[src/rtl/fetch_pkg.sv]
// fetch_pkg: shared types and constants for the instruction prefetch stage.
// Optional feature macro used by fetch_queue: FETCH_QUEUE_BYPASS_EN.
package fetch_pkg;

  // Fetch FSM states
  typedef enum logic [1:0] {
    IDLE = 2'd0,
    REQ  = 2'd1,
    DROP = 2'd2
  } fetch_state_t;

  // One buffered instruction together with the PC it was fetched from
  typedef struct packed {
    logic [31:0] pc;
    logic [31:0] instr;
  } fetch_entry_t;

  // Default first fetch address after reset
  localparam logic [31:0] DEFAULT_RESET_PC = 32'h0000_0000;

  // Force a byte address onto a word boundary
  function automatic logic [31:0] align_word(input logic [31:0] addr);
    return {addr[31:2], 2'b00};
  endfunction

endpackage

[src/rtl/fetch_fifo.sv]
// fetch_fifo: small instruction FIFO holding {pc, instr} entries.
// Head is read combinationally so a pushed entry is visible the cycle after
// the push. Synchronous clear empties the queue without touching storage.
module fetch_fifo
  import fetch_pkg::*;
#(
  parameter int DEPTH = 4
) (
  input  logic                       clock,
  input  logic                       reset,
  input  logic                       clear,
  input  logic                       push,
  input  fetch_entry_t               push_entry,
  input  logic                       pop,
  output fetch_entry_t               head,
  output logic [$clog2(DEPTH):0]     count,
  output logic                       empty
);

  localparam int AW = $clog2(DEPTH);

  fetch_entry_t   mem [DEPTH];
  logic [AW-1:0]  wr_ptr_reg;
  logic [AW-1:0]  rd_ptr_reg;
  logic [AW:0]    count_reg;

  // Per-entry storage write; storage needs no reset since count gates validity
  for (genvar gi = 0; gi < DEPTH; gi++) begin : g_entry
    always_ff @(posedge clock) begin
      if (push && !clear && (wr_ptr_reg == AW'(gi))) begin
        mem[gi] <= push_entry;
      end
    end
  end

  // Pointer and occupancy update; clear wins over a same-cycle push/pop
  always_ff @(posedge clock or negedge reset) begin
    if (!reset) begin
      wr_ptr_reg <= '0;
      rd_ptr_reg <= '0;
      count_reg  <= '0;
    end else if (clear) begin
      wr_ptr_reg <= '0;
      rd_ptr_reg <= '0;
      count_reg  <= '0;
    end else begin
      if (push) wr_ptr_reg <= wr_ptr_reg + 1'b1;
      if (pop)  rd_ptr_reg <= rd_ptr_reg + 1'b1;
      case ({push, pop})
        2'b10:   count_reg <= count_reg + 1'b1;
        2'b01:   count_reg <= count_reg - 1'b1;
        default: count_reg <= count_reg;
      endcase
    end
  end

  assign head  = mem[rd_ptr_reg];
  assign count = count_reg;
  assign empty = (count_reg == '0);

endmodule

[src/rtl/fetch_queue.sv]
// fetch_queue: sequential instruction prefetch with redirect/flush.
// Optional macro FETCH_QUEUE_BYPASS_EN: when the queue is empty and the core
// is ready, an acked word is forwarded straight to the core in the same cycle.
module fetch_queue
  import fetch_pkg::*;
#(
  parameter int          DEPTH    = 4,
  parameter logic [31:0] RESET_PC = DEFAULT_RESET_PC
) (
  input  logic                    clock,
  input  logic                    reset,
  output logic                    imem_req,
  output logic [31:0]             imem_addr,
  input  logic                    imem_ack,
  input  logic [31:0]             imem_rdata,
  output logic                    inst_valid,
  output logic [31:0]             inst_data,
  output logic [31:0]             inst_pc,
  input  logic                    inst_ready,
  input  logic                    redirect,
  input  logic [31:0]             redirect_pc,
  output logic [$clog2(DEPTH):0]  count
);

  localparam int          CW      = $clog2(DEPTH) + 1;
  localparam logic [CW:0] DEPTH_W = (CW + 1)'(DEPTH);

  fetch_state_t  state_reg, state_next;
  logic [31:0]   fetch_pc_reg, fetch_pc_next;
  logic [31:0]   stale_addr_reg, stale_addr_next;

  logic          fifo_push;
  logic          fifo_pop;
  logic          fifo_clear;
  fetch_entry_t  fifo_head;
  fetch_entry_t  push_entry;
  logic [CW-1:0] fifo_count;
  logic          fifo_empty;
  logic          bypass;
  logic          accept;
  logic [CW:0]   occ_idle;
  logic [CW:0]   occ_after;

  fetch_fifo #(
    .DEPTH (DEPTH)
  ) u_fifo (
    .clock      (clock),
    .reset      (reset),
    .clear      (fifo_clear),
    .push       (fifo_push),
    .push_entry (push_entry),
    .pop        (fifo_pop),
    .head       (fifo_head),
    .count      (fifo_count),
    .empty      (fifo_empty)
  );

  assign push_entry = '{pc: fetch_pc_reg, instr: imem_rdata};
  assign count      = fifo_count;

`ifdef FETCH_QUEUE_BYPASS_EN
  assign bypass = (state_reg == REQ) && imem_ack && inst_ready && !redirect && fifo_empty;
`else
  assign bypass = 1'b0;
`endif

  // A FIFO pop; a redirect in the same cycle cancels it (the queue is cleared)
  assign accept   = !fifo_empty && inst_ready && !redirect;
  assign fifo_pop = accept;

  // Core-facing outputs: FIFO head, or the acked word when bypassing
  always_comb begin
    inst_valid = !fifo_empty;
    inst_data  = fifo_empty ? 32'h0 : fifo_head.instr;
    inst_pc    = fifo_empty ? 32'h0 : fifo_head.pc;
    if (bypass) begin
      inst_valid = 1'b1;
      inst_data  = imem_rdata;
      inst_pc    = fetch_pc_reg;
    end
  end

  // Fetch FSM next-state, memory request and FIFO push/clear control
  always_comb begin
    state_next      = state_reg;
    fetch_pc_next   = fetch_pc_reg;
    stale_addr_next = stale_addr_reg;
    imem_req        = 1'b0;
    imem_addr       = fetch_pc_reg;
    fifo_push       = 1'b0;
    fifo_clear      = 1'b0;
    occ_idle        = {1'b0, fifo_count} + {{CW{1'b0}}, accept};
    occ_after       = {1'b0, fifo_count} + {{CW{1'b0}}, !bypass} - {{CW{1'b0}}, accept};

    case (state_reg)
      IDLE: begin
        // Only request once a slot can be reserved for the returning word
        if (occ_idle < DEPTH_W) state_next = REQ;
      end
      REQ: begin
        imem_req = 1'b1;
        if (imem_ack) begin
          fifo_push     = !bypass;
          fetch_pc_next = fetch_pc_reg + 32'd4;
          if (occ_after >= DEPTH_W) state_next = IDLE;
        end
      end
      DROP: begin
        // Finish the stale request on its original address, then refetch
        imem_req  = 1'b1;
        imem_addr = stale_addr_reg;
        if (imem_ack) state_next = REQ;
      end
      default: state_next = IDLE;
    endcase

    if (redirect) begin
      fifo_clear    = 1'b1;
      fifo_push     = 1'b0;
      fetch_pc_next = align_word(redirect_pc);
      case (state_reg)
        REQ: begin
          if (imem_ack) begin
            state_next = REQ;
          end else begin
            state_next      = DROP;
            stale_addr_next = fetch_pc_reg;
          end
        end
        // A stale request completing in this very cycle leaves nothing to drop
        DROP:    state_next = imem_ack ? REQ : DROP;
        default: state_next = REQ;
      endcase
    end
  end

  // FSM state, fetch PC and held stale address registers
  always_ff @(posedge clock or negedge reset) begin
    if (!reset) begin
      state_reg      <= IDLE;
      fetch_pc_reg   <= RESET_PC;
      stale_addr_reg <= RESET_PC;
    end else begin
      state_reg      <= state_next;
      fetch_pc_reg   <= fetch_pc_next;
      stale_addr_reg <= stale_addr_next;
    end
  end

endmodule

[config.mk]
export PLATFORM = ihp-sg13g2
export DESIGN_NAME = fetch_queue
export DESIGN_NICKNAME = d
export VERILOG_FILES = /design/src/rtl/fetch_pkg.sv /design/src/rtl/fetch_fifo.sv /design/src/rtl/fetch_queue.sv
export SDC_FILE = /design/constraint.sdc
export NUM_CORES = 1
export LEC_CHECK = 0
export ABC_AREA = 1
export BUFFER_PORTS_ARGS = -buffer_cell sg13g2_buf_2
export CAP_MARGIN = 20
export CORE_ASPECT_RATIO = 1.1
export CORE_MARGIN = 20
export CORE_UTILIZATION = 25
export DETAILED_ROUTE_END_ITERATION = 12
export PLACE_DENSITY = 0.51
export SYNTH_ARGS = -nofsm -noshare
export SYNTH_HDL_FRONTEND = slang
export SYNTH_SLANG_ARGS = --single-unit
[constraint.sdc]
create_clock -name clock -period 3.8 [get_ports clock]
set_clock_uncertainty 0.2 [all_clocks]
set_input_delay 0.57 -clock clock [delete_from_list [all_inputs] [get_ports clock]]
set_output_delay 0.57 -clock clock [all_outputs]
set_load 0.02 [all_outputs]
* Yosys cells after proc, flatten, opt, wreduce, memory -nomap -nowiden
Memories as Yosys holds them, arrays and structs flattened.
Cells that the tools add are included.
** Storage, ports and cells
- Memories :: 1
- Memory bits (writable) :: 256
- Output and inout bits :: 101
- Register bits after elaboration :: 73
- Input port bits :: 69
- Word-level logic and storage cells :: 96
** Memory list
- u_fifo.mem :: words 4, width 64, read ports 1, clocked after memory_dff 0, write ports 1, line fetch_fifo.sv:22 : fetch_entry_t mem [DEPTH];
** Operators by class
- Muxes and demuxes :: 42
- $add $sub $neg :: 8
- Equal/unequal tests :: 11
- Reductions and logical operators :: 25
- $lt $le $gt $ge :: 2
- Bitwise gates (word level) :: 1
** Operators by type and width (number)
- $mux 32 :: 6
- $mux 64 :: 3
- $reduce_or 64->1 :: 3
- $add 32x3->32 const B :: 1
- $mux 2 :: 14
- $mux 1 :: 16
- $ne 3x3->1 const B :: 4
- $eq 2x2->1 const B :: 4
- $reduce_bool 2->1 :: 4
- $logic_and 1x1->1 :: 7
- $eq 2x1->1 const B :: 3
- $pmux 2 s3 :: 1
- $pmux 3 s2 :: 1
- $add 2x1->2 const B :: 2
- $add 3x1->4 :: 1
- $add 3x1->4 const B :: 1
- $ge 4x3->1 const B :: 1
- $logic_not 2->1 :: 2
- $lt 4x3->1 const B :: 1
- $reduce_and 4->1 :: 1
- $sub 4x1->4 :: 1
- $add 3x1->3 const B :: 1
- $logic_not 1->1 :: 3
- $logic_not 3->1 :: 1
- 7 further kinds :: 7

* Depth between registers and ports, before layout
Gate-level depths: netlist of the first run.
- Depth in word-level cells :: 11
- Depth in mapped cells :: 18
- Depth with buffers taken out :: 14

* Hierarchy
A second synthesis of the first run with hierarchy kept.
** Unflattened totals
- Cells, all modules :: 1834
- Area, all modules :: 29539.5 µm²
** By module, submodules not included
- fetch_fifo :: instances 1, sequential area each 12884.1 µm², area an instance 22737.5 µm², cells an instance 1311
- fetch_queue :: instances 1, sequential area each 3037.3 µm², area an instance 6802.0 µm², cells an instance 523

* Worst setup path before layout of the first run
Ideal clock, no wire load.
- Path kind :: reg2reg
- Start point :: register fetch_pc_reg[3]
- End point :: register fetch_pc_reg[31]
- Clock period less this slack :: 2.444 ns
- Data arrival time :: 2.125 ns
- Setup slack :: 1.356 ns
- Cell stages (with the launch flop) :: 19
- Library setup time :: 0.119 ns
- Cell sequence :: dfrbpq_1 > nand3_1 > nor3_2 > nand4_1 > buf_4 > nor3_2 > nand4_1 > buf_4 > nor3_2 > nand4_1 > buf_4 > nor3_2 > nand4_1 > buf_4 > nor3_2 > nand3_1 > nand2_1 > nand3_1 > nand2_1
** Between the ends
- Longest elaborated chain between the ends :: 4
** RTL lines
- start, declared :: line fetch_queue.sv:29 : logic [31:0] fetch_pc_reg, fetch_pc_next;
- start signal, assigned :: line fetch_queue.sv:145 : fetch_pc_reg <= fetch_pc_next;
- $add 32x3->32 :: line fetch_queue.sv:104 : fetch_pc_next = fetch_pc_reg + 32'd4;
- $mux 32 :: line fetch_queue.sv:102 : if (imem_ack) begin
- $mux 32 :: line fetch_queue.sv:95 : case (state_reg)
- $mux 32 :: line fetch_queue.sv:117 : if (redirect) begin
Every way passes these cells. The select of a mux whose other input is x is not followed.
A chain may end at the register's enable or synchronous reset.

* Final worst setup path of the first run
- Start point :: register fetch_pc_reg[2]
- End point :: register fetch_pc_reg[31]
The elaborated chain is that of the path after synthesis.

==> results.md, run 1 <==
* Status: complete, no violations
* Worst R2R Setup Slack at 540 ps
* Clock Tree Buf Depth at 3
* Share of cells above drive strength 1 at 9.987%
* CTS Buf Count at 49
* Die span in y at 387.9 um
* Overall power at 12490 uW
* Crit. End Element: flop
* Routed len/inst at 26.75 um
* Max VDD drop at 6856 uV
* Most common cell in the synthesized netlist: o21ai_1
* Sink Count at 317
* Max Cap Viol at 0
* # setup viols final at 0
* First-pass GRT wire length at 92860 um
* Area Overhead vs Synth at 21.82%
* Core area at 108600 um2
* Buffer count from post-CTS setup fixing at 0
* Clock Root Buffer: buf_16
* Setup CP Type: flop to flop
* Reg clk slew, reported paths at 20 ps
* Seq/Total Area, Yosys at 56.47%
* DRT iter0 DRCs at 476
* Overflow after GRT at 0
* Final ANT Viol Nets at 0
* Antenna violations before repair at 0
* Max-fanout violation count at 0
* Leading area contributor after synthesis: dfrbpq_1
* Count of state elements after synthesis at 317
* P_leak at 4.837 uW
* Overall global routing resource usage at 5.757%
* I/O pin count at 170
* Unrepaired setup endpoints after global routing: false
* PD cells at 372.7 nW/um2
* Diodes inserted at 0
* Max-slew violations at 0
* Final Critical Period at 3262 ps
* Dominant synthesized flop cell: dfrbpq_1
* # resized after CTS at 0
* Relative slew margins at 80.48%
* Die W at 356.2 um
* Port Buf Inserts at 163
* Area contributors post-synth: dfrbpq_1 (56%), o21ai_1 (13%), nand2_1 (9.3%)
* Hold EP: u_fifo.mem[0][18]$_DFFE_PP_
* RD Place Congestion at 0.5444
* Fin crit share at 85.85%
* Number of unique standard cell types used by synthesis at 23
* Final Worst Setup Slack at 537.6 ps
* Hold Path Class: flop to flop
* Dpl hpwl at 48410 um
* Hold Buf Count CTS at 0
* Cells after Synth at 1774
* Vias in the first global route at 13450
* Most frequent cells after synthesis: o21ai_1 (399), nand2_1 (353), dfrbpq_1 (317), inv_1 (141), buf_1 (134)
* Largest register FFs at 248
* Die area at 138200 um2
* Worst r2r dst: fetch_pc_reg[31]$_DFFE_PN0P_
* FP Rows at 91
* Final Hold Fails at 0
* Via/cell ratio at 5.609
* Fill count at 7313
* Vias at 12920
* Worst endpoint required time at 3760 ps
* Hold_sp: u_fifo.mem[0][18]$_DFFE_PP_
* CTS tree: built
* Reg-to-Reg Start: fetch_pc_reg[2]$_DFFE_PN0P_
* R2R depth at 14
* TritonRoute pass-1 iters at 4
* Max Clk Rate at 0.3065 GHz
* Worst-Skew Late Latency at 280 ps
* Pre-CTS setup slack at 590.3 ps
* WHS at 83.96 ps
* Net count, final at 2373
* Largest net degree at the start of global routing at 9
* DRT Wirelength at 61600 um
* Crit path launch type: flop
* Hold path cells at 2
* CP arrival at 3220 ps
* Crit-path max FO at 6
* Share of the synthesized area in the top cell type at 56.47%
* Syn Area/Cell at 15.50 um2
* Worst Tran Pin Value at 489.3 ps
* Tapcell count at 0
* Initial Util at 25.31%
* Synth warn at 1
* DRC violations left at 0
* Setup TNS at 0 ps
* CTS H-tree lvls at 3
* Mapped cell area at 27500 um2
==> kinds of logic after synthesis <==
kind of cell	count (synthesis)	synth area share, %
and+or+nand+nor	602	17.59
DFF	317	56.47
muxes	1	0.06598
other	2	0.05278
xor gates and xnor gates	11	0.5806
AOI/OAI and AO/OA	557	18.56
buffers and inverters	284	6.677
==> cells in the final DEF (no fill, tap or decap), drive strengths merged <==
cell type / count
o21ai: 399
nor2b: 1
a21oi: 129
a22oi: 29
tielo: 4
tiehi: 248
inv: 145
nand2: 354
xnor2: 10
nand4: 5
nand2b: 129
dfrbpq: 317
xor2: 1
nor3: 8
nand3: 88
buf: 418
nor2: 17
mux2: 1
==> area by class of cell <==
type | count | area (um2) | share of cell area [%]
clock buffer | 50 | 2246 | 6.705
inverter | 145 | 796.5 | 2.378
multi-input combinational | 1171 | 10120 | 30.21
sequential | 317 | 15530 | 46.35
tie | 252 | 1829 | 5.459
timing repair buffer | 368 | 2979 | 8.893
==> power breakdown <==
group / switching, uW / internal (uW)
combinational: 1910 / 1120
clock: 1000 / 1900
sequential: 389 / 6160
==> critical path, stage by stage (launching register included) <==
cell and delay, ps:
dfrbpq_1 220, nand3_1 210, nor3_2 170, nand4_1 280
nor3_2 220, nand4_1 300, nor3_2 230, nand4_1 300
nor3_2 200, nand4_1 260, nor3_2 250, nand3_1 150
nand2_1 60, nand3_1 80, nand2_1 40
==> how the worst max path moves through the flow <==
| stage | start | to | slack (ps) | depth (start not counted) |
|---|---|---|---|---|
| 6_report | fetch_pc_reg[2]$_DFFE_PN0P_ | fetch_pc_reg[31]$_DFFE_PN0P_ | 540 | 14 |
| 5_1_grt | fetch_pc_reg[2]$_DFFE_PN0P_ | fetch_pc_reg[31]$_DFFE_PN0P_ | 240 | 14 |
| 4_1_cts | fetch_pc_reg[3]$_DFFE_PN0P_ | fetch_pc_reg[31]$_DFFE_PN0P_ | 600 | 14 |
| 3_5_place_dp | fetch_pc_reg[3]$_DFFE_PN0P_ | fetch_pc_reg[31]$_DFFE_PN0P_ | 590 | 14 |
| 3_3_place_gp | fetch_pc_reg[3]$_DFFE_PN0P_ | fetch_pc_reg[31]$_DFFE_PN0P_ | 640 | 14 |
| 2_1_floorplan | fetch_pc_reg[3]$_DFFE_PN0P_ | fetch_pc_reg[31]$_DFFE_PN0P_ | 1360 | 18 |
==> metal layers <==
| metal | GRT usage, % | up-vias | wire length (um) |
|---|---|---|---|
| Metal5 | 0 | - | 0 |
| Metal2 | 12.83 | 5897 | 30830 |
| Metal4 | 0 | 0 | 386 |
| Metal1 | - | 6924 | - |
| Metal3 | 10.40 | 97 | 30380 |
==> per-stage QoR <==
stage                     utilization (%)  instance area [um2]  cells
after floorplan                         -                29320   2024
after global placement              28.77                31250   2253
after detailed placement            28.77                31250   2253
after CTS                           30.84                33500   2303
after global routing                30.84                33500   2303
final                               30.84                33500   2303
No activity file was read; power rests on OpenSTA's default activity.
==> run 2: changes to the inputs <==
--- a/config.mk
+++ b/config.mk
@@ -10,9 +10,9 @@
 export CAP_MARGIN = 20
 export CORE_ASPECT_RATIO = 1.1
 export CORE_MARGIN = 20
-export CORE_UTILIZATION = 25
+export CORE_UTILIZATION = 51
 export DETAILED_ROUTE_END_ITERATION = 12
-export PLACE_DENSITY = 0.51
+export PLACE_DENSITY = 0.83
 export SYNTH_ARGS = -nofsm -noshare
 export SYNTH_HDL_FRONTEND = slang
 export SYNTH_SLANG_ARGS = --single-unit
==> run 2 against run 1 <==
Wire length shrank 9.8%. Critical path depth is the same. Total power shrank 2.1%. Combinational power shrank 1%. Largest cell class unchanged.
==> results.md, run 2 (synthesis results as in run 1) <==
* Worst path cell trace: nand3_1 > nor3_2 > nand4_1 > nor3_2 > nand4_1 > nor3_2 > nand4_1 > nor3_2 > nand4_1 > nor3_2 > nand3_1 > nand2_1 > nand3_1 > nand2_1 (unchanged)
* Post-route design area at 33240 um2 (was 33500 um2)
* Crit path launch type: flop (unchanged)
* Die W at 261.4 um (was 356.2 um)
* Pre-CTS setup slack at 556.5 ps (was 590.3 ps)
* P_leak at 1.400 uW (was 4.837 uW)
* Max Clk Rate at 0.2975 GHz (was 0.3065 GHz)
* Max-slew violations at 0 (unchanged)
* Largest net degree at the start of global routing at 9 (unchanged)
* CP max stage delay at 320 ps (was 300 ps)
* Fin crit share at 88.47% (was 85.85%)
* Unrepaired setup endpoints after global routing: false (unchanged)
* Routed len/inst at 24.20 um (was 26.75 um)
* Dpl hpwl at 42490 um (was 48410 um)
* TritonRoute pass-1 iters at 4 (unchanged)
* Most frequent cells in the layout: o21ai_1 (399), nand2_1 (353), dfrbpq_1 (317), tiehi (248), buf_1 (197) (was o21ai_1 (399), nand2_1 (353), dfrbpq_1 (317), tiehi (248), buf_1 (198))
* Crit. End Element: flop (unchanged)
* FP Rows at 63 (was 91)
* # resized after CTS at 0 (unchanged)
* Tapcell count at 0 (unchanged)
* I/O pin count at 170 (unchanged)
* Status: complete, no violations (unchanged)
* Hold Path Class: flop to flop (unchanged)
* Commonest non-fill, non-tap cell in the layout: o21ai_1 (unchanged)
* Max Cap Viol at 0 (unchanged)
* Die span in y at 283.6 um (was 387.9 um)
* Hold Buf Count CTS at 0 (unchanged)
* Vias at 13180 (was 12920)
* Die area at 74120 um2 (was 138200 um2)
* Final Worst Setup Slack at 438.2 ps (was 537.6 ps)
* Buffer count from post-CTS setup fixing at 0 (unchanged)
* Diodes inserted at 0 (unchanged)
* # setup viols final at 0 (unchanged)
* Final std cells w/o fill at 2296 (was 2303)
* PD cells at 367.8 nW/um2 (was 372.7 nW/um2)
* Antenna violations before repair at 0 (unchanged)
* Port Buf Inserts at 163 (unchanged)
* WHS at 83.24 ps (was 83.96 ps)
* DRT iter0 DRCs at 687 (was 476)
* Worst Tran Pin Value at 553.3 ps (was 489.3 ps)
* Crit-path max FO at 6 (unchanged)
* Largest register FFs at 248 (unchanged)
* CP arrival at 3350 ps (was 3220 ps)
* DRT Wirelength at 55570 um (was 61600 um)
* Overflow after GRT at 0 (unchanged)
* Final ANT Viol Nets at 0 (unchanged)
* Clock Root Buffer: buf_8 (was buf_16)
* Fill count at 2665 (was 7313)
* Placed Instances at 2246 (was 2253)
* Initial Util at 52.30% (was 25.31%)
* Via/cell ratio at 5.740 (was 5.609)
* CTS tree: built (unchanged)
* CP max stage cell: nand4_1 (unchanged)
* Vias in the first global route at 13280 (was 13450)
* Worst path most repeated cell: nor3_2 (unchanged)
* Relative slew margins at 77.93% (was 80.48%)
* CTS Buf Count at 49 (unchanged)
* RD Place Congestion at 0.5450 (was 0.5444)
* Area Overhead vs Synth at 20.88% (was 21.82%)
* First-pass GRT wire length at 86390 um (was 92860 um)
* Sink Count at 317 (unchanged)
* Clock Tree Buf Depth at 3 (unchanged)
* DRC violations left at 0 (unchanged)
* Max VDD drop at 7057 uV (was 6856 uV)
* Worst-Skew Late Latency at 310 ps (was 280 ps)
* Post-DP Area at 31190 um2 (was 31250 um2)
* Setup CP Type: flop to flop (unchanged)
* Core area at 52580 um2 (was 108600 um2)
* Final Hold Fails at 0 (unchanged)
* Setup TNS at 0 ps (unchanged)
* Worst endpoint required time at 3790 ps (was 3760 ps)
* Overall global routing resource usage at 9.584% (was 5.757%)
* Net count, final at 2366 (was 2373)
* CTS H-tree lvls at 3 (unchanged)
* Share of cells above drive strength 1 at 9.756% (was 9.987%)
* Final Critical Period at 3362 ps (was 3262 ps)
* Reg clk slew, reported paths at 30 ps (was 20 ps)
* Max-fanout violation count at 0 (unchanged)
[run 2: critical path: cells and delay by family (launching register included)]
kind | cells | cell delay (ps)
flops | 1 | 210
simple gates | 14 | 2840
[run 2: worst paths after layout]
path                                                  start                             end  slack (ps)  depth (start not counted)
worst min-delay path             u_fifo.mem[0][8]$_DFFE_PP_      u_fifo.mem[0][8]$_DFFE_PP_          80                          2
worst min register to register   u_fifo.mem[0][8]$_DFFE_PP_      u_fifo.mem[0][8]$_DFFE_PP_          80                          2
worst max-delay path            fetch_pc_reg[3]$_DFFE_PN0P_    fetch_pc_reg[31]$_DFFE_PN0P_         440                         14
max in group asynchronous                             reset    fetch_pc_reg[18]$_DFFE_PN0P_        2520                          3
min in group asynchronous                             reset  stale_addr_reg[23]$_DFFE_PN0P_         320                          1
worst max register to register  fetch_pc_reg[3]$_DFFE_PN0P_    fetch_pc_reg[31]$_DFFE_PN0P_         440                         14
[run 2: report_power, final]
group | switching (uW) | internal, uW
clock network | 946 | 1720
registers | 415 | 6160
logic | 1870 | 1110
total | 3230 | 9000
[run 2: per-layer routing]
| metal | GRT usage, % | routed length [um] | vias up |
|---|---|---|---|
| Metal5 | 0 | 0 | - |
| Metal4 | 0.1454 | 1685 | 0 |
| Metal3 | 14.89 | 23850 | 317 |
| Metal2 | 24.31 | 30030 | 5960 |
| Metal1 | - | - | 6903 |
[run 2: final cells by class]
class / count / area [um2] / share of cell area, %
Timing Repair Buffer: 361 / 2918 / 8.776
Clock buffer: 50 / 2050 / 6.167
Multi-Input combinational cell: 1171 / 10120 / 30.44
Inverter: 145 / 796.5 / 2.396
Tie cell: 252 / 1829 / 5.502
Sequential cell: 317 / 15530 / 46.71
[run 2: stage by stage]
stage / power [uW] / util, %
CTS: 12250 / 63.22
global placement: 9415 / 59.32
floorplan: 8405 / -
detailed placement: 9558 / 59.32
global route: 12770 / 63.22
finish: 12230 / 63.22
==> run 3: changes to the inputs <==
--- a/config.mk
+++ b/config.mk
@@ -12,7 +12,8 @@
 export CORE_MARGIN = 20
 export CORE_UTILIZATION = 51
 export DETAILED_ROUTE_END_ITERATION = 12
-export PLACE_DENSITY = 0.83
+export PLACE_DENSITY = 0.82
 export SYNTH_ARGS = -nofsm -noshare
 export SYNTH_HDL_FRONTEND = slang
+export SYNTH_HIERARCHICAL = 1
 export SYNTH_SLANG_ARGS = --single-unit
==> run 3 against run 2 <==
Clock-buffer cell count up 8. Global-route usage down 0.54 points. Setup slack better by 480 ps. Sequential power decreased by 7.8%.
==> results.md, run 3 <==
* Pre-CTS setup slack at 1007 ps (was 556.5 ps)
* Reg clk slew, reported paths at 30 ps (about the same)
* Sink Count at 325 (was 317)
* Worst-Skew Late Latency at 320 ps (was 310 ps)
* Crit path from: fetch_pc_reg[2]$_DFFE_PN0P_ (was fetch_pc_reg[3]$_DFFE_PN0P_)
* Max-fanout violation count at 0 (unchanged)
* DRC violations left at 0 (unchanged)
* Via/cell ratio at 5.749 (was 5.740)
* XOR/XNOR Fraction of Synth Area at 0.1474% (was 0.5806%)
* Share of cells above drive strength 1 at 10.23% (was 9.756%)
* Share of the synthesized area in the top cell type at 53.90% (was 56.47%)
* Clock Root Buffer: buf_8 (unchanged)
* Setup TNS at 0 ps (unchanged)
* Leading area contributor after synthesis: dfrbpq_1 (unchanged)
* Final core occ at 60.15% (was 63.22%)
* Count of state elements after synthesis at 325 (was 317)
* Hold Buf Count CTS at 0 (unchanged)
* Fraction of the mapped netlist area in compound gates at 17.11% (was 18.56%)
* CTS tree: built (unchanged)
* First-pass GRT wire length at 87410 um (was 86390 um)
* Worst r2r dst: fetch_pc_reg[28]$_DFFE_PN0P_ (was fetch_pc_reg[31]$_DFFE_PN0P_)
* Hold path cells at 2 (unchanged)
* Commonest non-fill, non-tap cell in the layout: nand2_1 (was o21ai_1)
* Max-slew violations at 0 (unchanged)
* Clock Tree Buf Depth at 3 (unchanged)
* TritonRoute pass-1 iters at 5 (was 4)
* WHS at 87.11 ps (was 83.24 ps)
* Vias at 13660 (was 13180)
* Dominant synthesized flop cell: dfrbpq_1 (unchanged)
* R2R depth at 16 (was 14)
* Synth warn at 4 (was 1)
* Diodes inserted at 0 (unchanged)
* Overflow after GRT at 0 (unchanged)
* Die area at 78800 um2 (was 74120 um2)
* Core area at 57120 um2 (was 52580 um2)
* Setup CP Type: flop to flop (unchanged)
* Overall global routing resource usage at 9.043% (was 9.584%)
* Overall power at 10880 uW (was 12230 uW)
* Area Overhead vs Synth at 16.30% (was 20.88%)
* Post-synthesis mux area share at 0% (was 0.06598%)
* Relative slew margins at 77.58% (was 77.93%)
* FP Rows at 66 (was 63)
* Buffer count from post-CTS setup fixing at 0 (unchanged)
* Worst endpoint required time at 3790 ps (about the same)
* I/O pin count at 170 (unchanged)
* Seq/Total Area, Yosys at 53.90% (was 56.47%)
* Crit path launch type: flop (unchanged)
* Dpl hpwl at 42770 um (was 42490 um)
* # setup viols final at 0 (unchanged)
* Final ANT Viol Nets at 0 (unchanged)
* Final Worst Setup Slack at 914.0 ps (was 438.2 ps)
* PD cells at 316.6 nW/um2 (was 367.8 nW/um2)
* Number of unique standard cell types used by synthesis at 29 (was 23)
* Max Clk Rate at 0.3465 GHz (was 0.2975 GHz)
* Worst path cell trace: nand2_2 > nor3_2 > nand4_1 > nor3_2 > nand4_1 > nor3_2 > nand4_1 > nor3_2 > nand4_1 > nor2_2 > nand2_2 > nor2_2 > nand2_2 > nand2_2 > nand2_2 > o21ai_1 (was nand3_1 > nor3_2 > nand4_1 > nor3_2 > nand4_1 > nor3_2 > nand4_1 > nor3_2 > nand4_1 > nor3_2 > nand3_1 > nand2_1 > nand3_1 > nand2_1)
* Die span in y at 292.4 um (was 283.6 um)
* Area contributors post-synth: dfrbpq_1 (54%), nand2_1 (13%), o21ai_1 (10%) (was dfrbpq_1 (56%), o21ai_1 (13%), nand2_1 (9.3%))
* CP endpoint: fetch_pc_reg[28]$_DFFE_PN0P_ (was fetch_pc_reg[31]$_DFFE_PN0P_)
* Most frequent cells after synthesis: nand2_1 (531), o21ai_1 (329), dfrbpq_1 (325), a21oi_1 (144), inv_1 (123) (was o21ai_1 (399), nand2_1 (353), dfrbpq_1 (317), inv_1 (141), buf_1 (134))
* P_leak at 1.624 uW (was 1.400 uW)
* Worst R2R Setup Slack at 910 ps (was 440 ps)
* CTS H-tree lvls at 3 (unchanged)
* Final Critical Period at 2886 ps (was 3362 ps)
* Status: complete, no violations (unchanged)
* Net count, final at 2439 (was 2366)
* Max Cap Viol at 0 (unchanged)
* Worst Tran Pin Value at 562.2 ps (was 553.3 ps)
* Syn Area/Cell at 16.11 um2 (was 15.50 um2)
* Busiest grt layer: Metal2 (unchanged)
* Fin crit share at 75.95% (was 88.47%)
* Initial Util at 51.72% (was 52.30%)
* Crit. End Element: flop (unchanged)
* Largest family of logic cells by synthesized area: simple AND/OR/NAND/NOR gates (was compound AO/OA/AOI/OAI gates)
* Cells after Synth at 1834 (was 1774)
* Reg-to-Reg Start: fetch_pc_reg[2]$_DFFE_PN0P_ (was fetch_pc_reg[3]$_DFFE_PN0P_)
* Largest register FFs at 256 (was 248)
* Max VDD drop at 5495 uV (was 7057 uV)
* Hold Path Class: flop to flop (unchanged)
* Worst path most repeated cell: nand2_2 (was nor3_2)
* CTS Buf Count at 50 (was 49)
* GR Util Metal2 at 22.95% (was 24.31%)
* DRT iter0 DRCs at 872 (was 687)
* Die W at 269.5 um (was 261.4 um)
* Routed len/inst at 23.36 um (was 24.20 um)
* Largest net degree at the start of global routing at 9 (unchanged)
* Simple-gate share of the synthesized area at 18.27% (was 17.59%)
* Crit-path max FO at 5 (was 6)
* Grt Metal3 use at 14.09% (was 14.89%)
* Port Buf Inserts at 165 (was 163)
* Metal4 GRT Util at 0.08233% (was 0.1454%)
* Most frequent cells in the layout: nand2_1 (531), o21ai_1 (329), dfrbpq_1 (325), tiehi (256), buf_1 (195) (was o21ai_1 (399), nand2_1 (353), dfrbpq_1 (317), tiehi (248), buf_1 (197))
* Mapped cell area at 29540 um2 (was 27500 um2)
* RD Place Congestion at 0.5308 (was 0.5450)
* # resized after CTS at 0 (unchanged)
* Tapcell count at 0 (unchanged)
* Final Hold Fails at 0 (unchanged)
* CP max stage cell: nand4_1 (unchanged)
* CP max stage delay at 280 ps (was 320 ps)
* CP arrival at 2870 ps (was 3350 ps)
* DRT Wirelength at 55500 um (was 55570 um)
* Most common cell in the synthesized netlist: nand2_1 (was o21ai_1)
* Vias in the first global route at 13580 (was 13280)
* Antenna violations before repair at 0 (unchanged)
* Unrepaired setup endpoints after global routing: false (unchanged)
==> run 3: worst min-delay path by stage <==
stage,start,to,slack (ps)
floorplan,u_fifo/mem[2][10]$_DFFE_PP_,u_fifo/mem[2][10]$_DFFE_PP_,70
global placement,stale_addr_reg[19]$_DFFE_PN0P_,stale_addr_reg[19]$_DFFE_PN0P_,80
detailed placement,u_fifo/mem[3][21]$_DFFE_PP_,u_fifo/mem[3][21]$_DFFE_PP_,80
CTS,u_fifo/mem[3][29]$_DFFE_PP_,u_fifo/mem[3][29]$_DFFE_PP_,90
global route,u_fifo/mem[2][10]$_DFFE_PP_,u_fifo/mem[2][10]$_DFFE_PP_,100
finish,u_fifo/mem[3][21]$_DFFE_PP_,u_fifo/mem[3][21]$_DFFE_PP_,90
==> run 3: kinds of logic after synthesis <==
| family | Yosys count |
|---|---|
| flip-flops | 325 |
| AND/OR/NAND/NOR | 697 |
| XOR/XNOR | 3 |
| AO/OA/AOI/OAI | 543 |
| buffers and inverters | 264 |
| other | 2 |
==> run 3: power breakdown <==
group	switching, uW	internal (uW)
clock network	1010	2020
logic	1070	716
registers	304	5770
==> run 3: per-stage QoR <==
stage	cells	instance area, um2
after global routing	2376	34360
after detailed placement	2318	31940
after CTS	2376	34360
after global placement	2318	31940
final	2376	34360
after floorplan	2092	31410
==> run 3: critical path: cells and delay by family (launching register included) <==
family	cells	cell delay, ps
AOI/OAI and AO/OA	1	80
and+or+nand+nor	15	2250
DFF	1	230
==> run 3: layout make-up <==
cell class / instances / area, um2
Clock buffer: 58 / 2413
Fill cell: 2979 / 22760
Inverter: 126 / 691.3
Multi-Input combinational cell: 1243 / 10500
Sequential cell: 325 / 15920
Tie cell: 260 / 1887
Timing Repair Buffer: 364 / 2948
==> run 3: metal layers <==
metal | wire length (um) | up-vias
Metal4 | 1873 | 0
Metal5 | 0 | -
Metal2 | 29430 | 6188
Metal3 | 24200 | 335
Metal1 | - | 7136
